===== config.mk =====
export PLATFORM = asap7
export DESIGN_NAME = mips_multicycle_core
export DESIGN_NICKNAME = d
export VERILOG_FILES = /design/src/rtl/mips_multicycle_core.sv
export SDC_FILE = /design/constraint.sdc
export NUM_CORES = 2
export LEC_CHECK = 0
export BUFFER_PORTS_ARGS = -buffer_cell BUFx2_ASAP7_75t_R
export CAP_MARGIN = 20
export CORE_ASPECT_RATIO = 0.6
export CORE_UTILIZATION = 35
export CORNER = WC
export CTS_BUF_LIST = BUFx4_ASAP7_75t_R BUFx8_ASAP7_75t_R
export CTS_CLUSTER_DIAMETER = 25
export DETAILED_ROUTE_END_ITERATION = 10
export PLACE_DENSITY_LB_ADDON = 0.3
export SLEW_MARGIN = 20
export SYNTH_ARGS = -nofsm -noshare
export SYNTH_HDL_FRONTEND = slang
export SYNTH_SLANG_ARGS = --single-unit

===== constraint.sdc =====
# times in ps, capacitances in fF
create_clock -name clk -period 2150 [get_ports clk]
set_input_delay 430 -clock clk [delete_from_list [all_inputs] [get_ports clk]]
set_output_delay 430 -clock clk [all_outputs]
set_load 2 [all_outputs]

===== src/rtl/mips_multicycle_core.sv =====
// Purpose: multicycle MIPS subset core (add/sub/and/or/slt, lw, sw, beq, addi, j) on one memory port.
// Latency: beq/j 3 cycles, R-type/addi/sw 4 cycles, lw 5 cycles, plus any memory wait states.
// Backpressure: stalls in FETCH/MEM holding request fields stable until mem_ack; one transaction at a time.
module mips_multicycle_core #(
    parameter int          ADDR_W   = 8,
    parameter logic [31:0] RESET_PC = 32'h0
) (
    input  logic              clk,
    input  logic              clr_n,
    output logic              mem_req,
    output logic              mem_we,
    output logic [ADDR_W-1:0] mem_addr,
    output logic [31:0]       mem_wdata,
    input  logic [31:0]       mem_rdata,
    input  logic              mem_ack,
    output logic [ADDR_W-1:0] pc,
    output logic [2:0]        state,
    output logic              halted
);

    typedef enum logic [2:0] {
        S_FETCH  = 3'd0,
        S_DECODE = 3'd1,
        S_EXEC   = 3'd2,
        S_MEM    = 3'd3,
        S_WB     = 3'd4,
        S_HALT   = 3'd5
    } state_t;

    localparam logic [5:0] OP_RTYPE = 6'h00;
    localparam logic [5:0] OP_J     = 6'h02;
    localparam logic [5:0] OP_BEQ   = 6'h04;
    localparam logic [5:0] OP_ADDI  = 6'h08;
    localparam logic [5:0] OP_LW    = 6'h23;
    localparam logic [5:0] OP_SW    = 6'h2B;

    localparam logic [5:0] FN_ADD = 6'h20;
    localparam logic [5:0] FN_SUB = 6'h22;
    localparam logic [5:0] FN_AND = 6'h24;
    localparam logic [5:0] FN_OR  = 6'h25;
    localparam logic [5:0] FN_SLT = 6'h2A;

    state_t            cur_state;
    state_t            nxt_state;

    logic [31:0]       ir;
    logic [31:0]       a_reg;
    logic [31:0]       b_reg;
    logic [31:0]       alu_out;
    logic [31:0]       mdr;
    logic [ADDR_W-1:0] pc_reg;
    logic [31:0]       rf [32];

    logic [5:0]        op;
    logic [5:0]        funct;
    logic [4:0]        rs;
    logic [4:0]        rt;
    logic [4:0]        rd;
    logic [31:0]       sext_imm;
    logic [31:0]       br_off;
    logic [31:0]       jmp_tgt;
    logic [ADDR_W-1:0] br_tgt;
    logic [ADDR_W-1:0] pc_plus4;
    logic [31:0]       rf_a;
    logic [31:0]       rf_b;
    logic [31:0]       alu_r;
    logic              supported;
    logic [4:0]        wb_addr;
    logic [31:0]       wb_data;
    logic              req_raw;

    // Bits that only matter for wide address configurations are folded here.
    logic              unused_bits;

    assign op       = ir[31:26];
    assign rs       = ir[25:21];
    assign rt       = ir[20:16];
    assign rd       = ir[15:11];
    assign funct    = ir[5:0];
    assign sext_imm = {{16{ir[15]}}, ir[15:0]};
    assign br_off   = {sext_imm[29:0], 2'b00};
    assign jmp_tgt  = {4'b0000, ir[25:0], 2'b00};
    assign br_tgt   = pc_reg + br_off[ADDR_W-1:0];
    assign pc_plus4 = pc_reg + ADDR_W'(4);

    // $0 is hardwired to zero on the read side as well as the write side.
    assign rf_a = (rs == 5'd0) ? 32'h0 : rf[rs];
    assign rf_b = (rt == 5'd0) ? 32'h0 : rf[rt];

    // R-type writes rd, loads and addi write rt; only lw takes the loaded word.
    assign wb_addr = (op == OP_RTYPE) ? rd : rt;
    assign wb_data = (op == OP_LW) ? mdr : alu_out;

    assign pc          = pc_reg;
    assign state       = cur_state;
    assign halted      = (cur_state == S_HALT);
    assign unused_bits = ^{alu_out, jmp_tgt, br_off};

    // Request is suppressed while reset is held so a reset FETCH state does not present a request.
    assign mem_req = req_raw & clr_n;

    // Decode check: anything outside the supported subset stops the core.
    always_comb begin
        supported = 1'b0;
        case (op)
            OP_RTYPE: supported = funct inside {FN_ADD, FN_SUB, FN_AND, FN_OR, FN_SLT};
            OP_LW, OP_SW, OP_BEQ, OP_ADDI, OP_J: supported = 1'b1;
            default: supported = 1'b0;
        endcase
    end

    // R-type ALU; add/sub wrap modulo 2^32, slt is signed.
    always_comb begin
        alu_r = 32'h0;
        case (funct)
            FN_ADD:  alu_r = a_reg + b_reg;
            FN_SUB:  alu_r = a_reg - b_reg;
            FN_AND:  alu_r = a_reg & b_reg;
            FN_OR:   alu_r = a_reg | b_reg;
            FN_SLT:  alu_r = {31'h0, ($signed(a_reg) < $signed(b_reg))};
            default: alu_r = 32'h0;
        endcase
    end

    // FSM state register.
    always_ff @(posedge clk or negedge clr_n) begin
        if (!clr_n) begin
            cur_state <= S_FETCH;
        end else begin
            cur_state <= nxt_state;
        end
    end

    // FSM next state and memory port drive; request fields derive only from held registers.
    always_comb begin
        nxt_state = cur_state;
        req_raw   = 1'b0;
        mem_we    = 1'b0;
        mem_addr  = pc_reg;
        mem_wdata = 32'h0;
        case (cur_state)
            S_FETCH: begin
                req_raw = 1'b1;
                if (mem_ack) begin
                    nxt_state = S_DECODE;
                end
            end
            S_DECODE: begin
                nxt_state = supported ? S_EXEC : S_HALT;
            end
            S_EXEC: begin
                case (op)
                    OP_RTYPE, OP_ADDI: nxt_state = S_WB;
                    OP_LW, OP_SW:      nxt_state = S_MEM;
                    OP_BEQ, OP_J:      nxt_state = S_FETCH;
                    default:           nxt_state = S_HALT;
                endcase
            end
            S_MEM: begin
                req_raw   = 1'b1;
                mem_we    = (op == OP_SW);
                mem_addr  = alu_out[ADDR_W-1:0];
                mem_wdata = b_reg;
                if (mem_ack) begin
                    nxt_state = (op == OP_LW) ? S_WB : S_FETCH;
                end
            end
            S_WB: begin
                nxt_state = S_FETCH;
            end
            S_HALT: begin
                nxt_state = S_HALT;
            end
            default: begin
                nxt_state = S_HALT;
            end
        endcase
    end

    // Datapath registers: IR/PC on fetch, operands and branch target on decode, ALU/PC in exec, MDR on load.
    always_ff @(posedge clk or negedge clr_n) begin
        if (!clr_n) begin
            ir      <= 32'h0;
            a_reg   <= 32'h0;
            b_reg   <= 32'h0;
            alu_out <= 32'h0;
            mdr     <= 32'h0;
            pc_reg  <= RESET_PC[ADDR_W-1:0];
        end else begin
            case (cur_state)
                S_FETCH: begin
                    if (mem_ack) begin
                        ir     <= mem_rdata;
                        pc_reg <= pc_plus4;
                    end
                end
                S_DECODE: begin
                    a_reg   <= rf_a;
                    b_reg   <= rf_b;
                    alu_out <= 32'(br_tgt);
                end
                S_EXEC: begin
                    case (op)
                        OP_RTYPE:             alu_out <= alu_r;
                        OP_ADDI, OP_LW, OP_SW: alu_out <= a_reg + sext_imm;
                        OP_BEQ: begin
                            if (a_reg == b_reg) begin
                                pc_reg <= alu_out[ADDR_W-1:0];
                            end
                        end
                        OP_J:                 pc_reg <= jmp_tgt[ADDR_W-1:0];
                        default: ;
                    endcase
                end
                S_MEM: begin
                    if (mem_ack && (op == OP_LW)) begin
                        mdr <= mem_rdata;
                    end
                end
                default: ;
            endcase
        end
    end

    // Register file: cleared by reset, single write port in WB, $0 writes dropped.
    always_ff @(posedge clk or negedge clr_n) begin
        if (!clr_n) begin
            for (int i = 0; i < 32; i++) begin
                rf[i] <= 32'h0;
            end
        end else if ((cur_state == S_WB) && (wb_addr != 5'd0)) begin
            rf[wb_addr] <= wb_data;
        end
    end

endmodule


==> flow_summary.json <==
{
  "cellPowerDensity_mw_per_mm2": 2090,
  "layout_worst_path_cycle_share_pct": 54.3,
  "syn_inst": 8837,
  "gr-usage-all-layers_pct": 12.6,
  "cts_buffer_depth": 4,
  "worstReg2RegStart": "ir[21]",
  "power_frac_comb_pct": 62.3,
  "gp_routability_congestion": 0.604,
  "floorplan.initialDensity_pct": 35.2,
  "leakagePower_nw": 13400,
  "ctsRootBufferMaster": "BUFx8_ASAP7_75t_R",
  "post_synth_instance_area_sq_mm": 0.00114,
  "run_status": "finished, final reports clean",
  "worst_r2r_path_depth": 10,
  "floorplan.io_pins": 89,
  "fin_cells": 10200,
  "most_common_library_cell_in_the_layout_ignoring_fill_and_taps": "AO21x1_ASAP7_75t_R",
  "delay_of_the_slowest_cell_on_the_worst_path_ps": 148,
  "worst-r2r-setup-slack_ps": 1041,
  "crit_chain": "INVx1 -> OR3x1 -> BUFx2 -> NOR2x1 -> BUFx2",
  "maxClockFrequency_mhz": 857,
  "core_area_sq_mm": 0.00324,
  "drc": 0,
  "slew_headroom_pct": 6.52,
  "clock-sinks": 1163,
  "setup_viol_count_final": 0,
  "finalClockSkew_ps": 20.8,
  "max_capacitance_violation_count": 0,
  "grt_overflow_total": 0,
  "post_cts_resized": 0,
  "design.die.area_sq_mm": 0.00350,
  "chipWidth_microns": 75.7,
  "crit_arrival_ps": 737,
  "cts_inserted_buffers": 144,
  "postSynthAreaPerCell_sq_um": 0.129,
  "dp.cells": 9962,
  "hold_path_class": "flop to flop",
  "grt_pass1_wl_mm": 53.0,
  "cp-endpoint": "mem_wdata[25]",
  "routed_wl_mm": 38.6,
  "die_height_microns": 46.2,
  "timing.final.max_slew_violations": 0,
  "critPathRequiredTime_ps": 1720,
  "antenna_cells": 0,
  "totalNegativeSetupSlack_ps": 0,
  "placement.io_buffers": 88,
  "layout_setup_ws_ps": 983,
  "finalHoldViolCount": 0,
  "sw_frac_of_total_pct": 45.5,
  "worst_path_most_repeated_cell": "BUFx2_ASAP7_75t_R",
  "worst_skew_pair_latency_ps": 184,
  "rr_endpoint": "a_reg[20]",
  "hold-worst-slack_ps": 83.8,
  "setup.worst_path.end_class": "output pin",
  "ys_types": 46,
  "worst_ir_drop_vdd_uv": 846,
  "num-nets-final": 9694,
  "tightest_slew_ps": 299,
  "peak_fanout_along_the_critical_path": 17,
  "areaGrowthSynthToFinish_pct": 6.81,
  "detail_route.iter0.violations": 3081,
  "grt_setup_unrepaired": "no",
  "drtAntennaViolNets": 0,
  "yosysWarnings": 1,
  "synth-seq-area-share_pct": 38.6,
  "row_count": 163,
  "finalInstanceArea_sq_mm": 0.00122,
  "regMostFlops": "rf",
  "placedInstanceArea_sq_mm": 0.00117,
  "worstSetupStartpoint": "state[2]",
  "dr_total_vias": 94000,
  "p_int_w": 0.00138,
  "detail_route.vias_per_cell": 9.18,
  "switching_power_w": 0.00116,
  "cts.repair_timing.setup_buffer_count": 0,
  "ctsHoldBuffers": 0,
  "place_worst_setup_slack_ps": 1113,
  "grt_max_degree": 84,
  "worst_setup_path_start_kind": "flop",
  "power.share.sequential_pct": 20.6,
  "synth.ff_latch_count": 1163,
  "detailedRoute.firstPassIterationCount": 5,
  "share_of_cells_above_drive_strength_1_pct": 23.2,
  "layout.cells.most_common_list": "1352 x AO21x1_ASAP7_75t_R, 1184 x NOR2x1_ASAP7_75t_R, 1163 x DFFASRHQNx1_ASAP7_75t_R, 1163 x TIEHIx1_ASAP7_75t_R, 980 x NAND2x1_ASAP7_75t_R",
  "layout_min_cycle_time_ps": 1167,
  "first_global_vias": 76000,
  "routed_wire_length_per_instance_microns": 3.77,
  "timing.critical_path.slowest_stage_cell": "DFFASRHQNx1_ASAP7_75t_R",
  "ctsHtreeMaxLevel": 4,
  "cts.reportedPaths.clkPinSlew_ps": 25,
  "clockPowerShare_pct": 17.1,
  "post-dp-hpwl_mm": 24.0,
  "criticalPathCategory": "flop to output pin",
  "largest_reg_flops": 992,
  "cts_tree": "built"
}
[per-stage QoR]
stage / power, W / utilization, %
2_1_floorplan: 0.00179 / -
3_3_place_gp: 0.00205 / 36.2
3_5_place_dp: 0.00207 / 36.2
4_1_cts: 0.00250 / 37.3
5_1_grt: 0.00262 / 37.6
6_report: 0.00255 / 37.6
[cell usage after synthesis (all sizes together)]
cell / n / area [sq um]
AO21: 1354 / 118
NOR2: 1184 / 104
DFFASRHQN: 1163 / 441
NAND2: 980 / 85.7
OA211: 874 / 102
BUF: 872 / 64.4
INV: 620 / 27.1
OR3: 335 / 29.3
AND2: 203 / 17.8
OA21: 189 / 19.3
AND3: 161 / 14.1
OAI21: 138 / 16.1
OAI22: 101 / 14.7
XNOR2: 100 / 16.1
AO32: 92 / 10.7
OR2: 86 / 7.52
MAJ: 73 / 9.58
AOI21: 47 / 5.48
AO221: 39 / 5.69
XOR2: 33 / 5.29
OA33: 32 / 4.67
AND4: 26 / 2.65
OR4: 23 / 2.35
AO22: 20 / 2.62
OA22: 19 / 2.77
OR5: 10 / 1.17
OA222: 9 / 1.57
AOI211: 7 / 1.22
FA: 7 / 1.43
OA31: 7 / 1.53
AND5: 6 / 0.700
AOI22: 6 / 0.875
AO211: 5 / 1.17
OA221: 4 / 0.933
AO31: 3 / 0.700
NOR3: 3 / 0.481
AO222: 2 / 0.350
NAND3: 2 / 0.321
AO33: 1 / 0.146
TIEHI: 1 / 0.0437
[final cells by class]
cell class | instances | area (sq um)
tap | 491 | 14.3
sequential | 1163 | 441
fill | 15200 | 2020
timing repair buffer | 379 | 40.5
clock inverter | 19 | 1.21
tie | 1163 | 50.9
inverter | 620 | 27.5
clock buffer | 219 | 35.0
multi-input combinational | 6181 | 609
[layer usage]
layer	up-vias	share of wire, %	wire [microns]	global-route usage [%]
M1	30700	-	-	-
M2	53200	36	14000	32.3
M3	9476	42	16200	21.8
M4	642	20	7720	7.15
M5	30	1.5	594	1.41
M6	0	0.17	66	0
M7	-	0	0	0
[worst max-delay path, delay by kind of cell (launching register included)]
kind | cells | cell delay [ps]
and+or+nand+nor | 2 | 155
DFF | 1 | 148
buffers and inverters | 3 | 246
[cell families after synthesis]
group | share of synthesized area, %
adder cells (fa/ha/maj) | 0.964
buffers and inverters | 8.02
AND/OR/NAND/NOR | 23.3
XOR/XNOR | 1.87
AO/OA/AOI/OAI | 27.2
other | 0.00383
flip-flops | 38.6
[how the worst min path moves through the flow]
| stage | from | end | slack (ps) | cells after the start |
|---|---|---|---|---|
| 2_1_floorplan | alu_out[12] | alu_out[12] | 83 | 1 |
| 3_3_place_gp | a_reg[2] | a_reg[2] | 83 | 1 |
| 3_5_place_dp | b_reg[6] | b_reg[6] | 84 | 1 |
| 4_1_cts | b_reg[6] | b_reg[6] | 84 | 1 |
| 5_1_grt | b_reg[6] | b_reg[6] | 87 | 1 |
| 6_report | b_reg[6] | b_reg[6] | 84 | 1 |
[power by group through the flow]
stage	Combinational [W]	Sequential, W	Clock, W
after CTS	0.00154	0.000523	0.000435
after global placement	0.00152	0.000533	0
after detailed placement	0.00154	0.000530	0
after floorplan	0.00129	0.000495	0
final	0.00159	0.000526	0.000438
after global routing	0.00163	0.000530	0.000456
(Power assumes the default switching activity.)
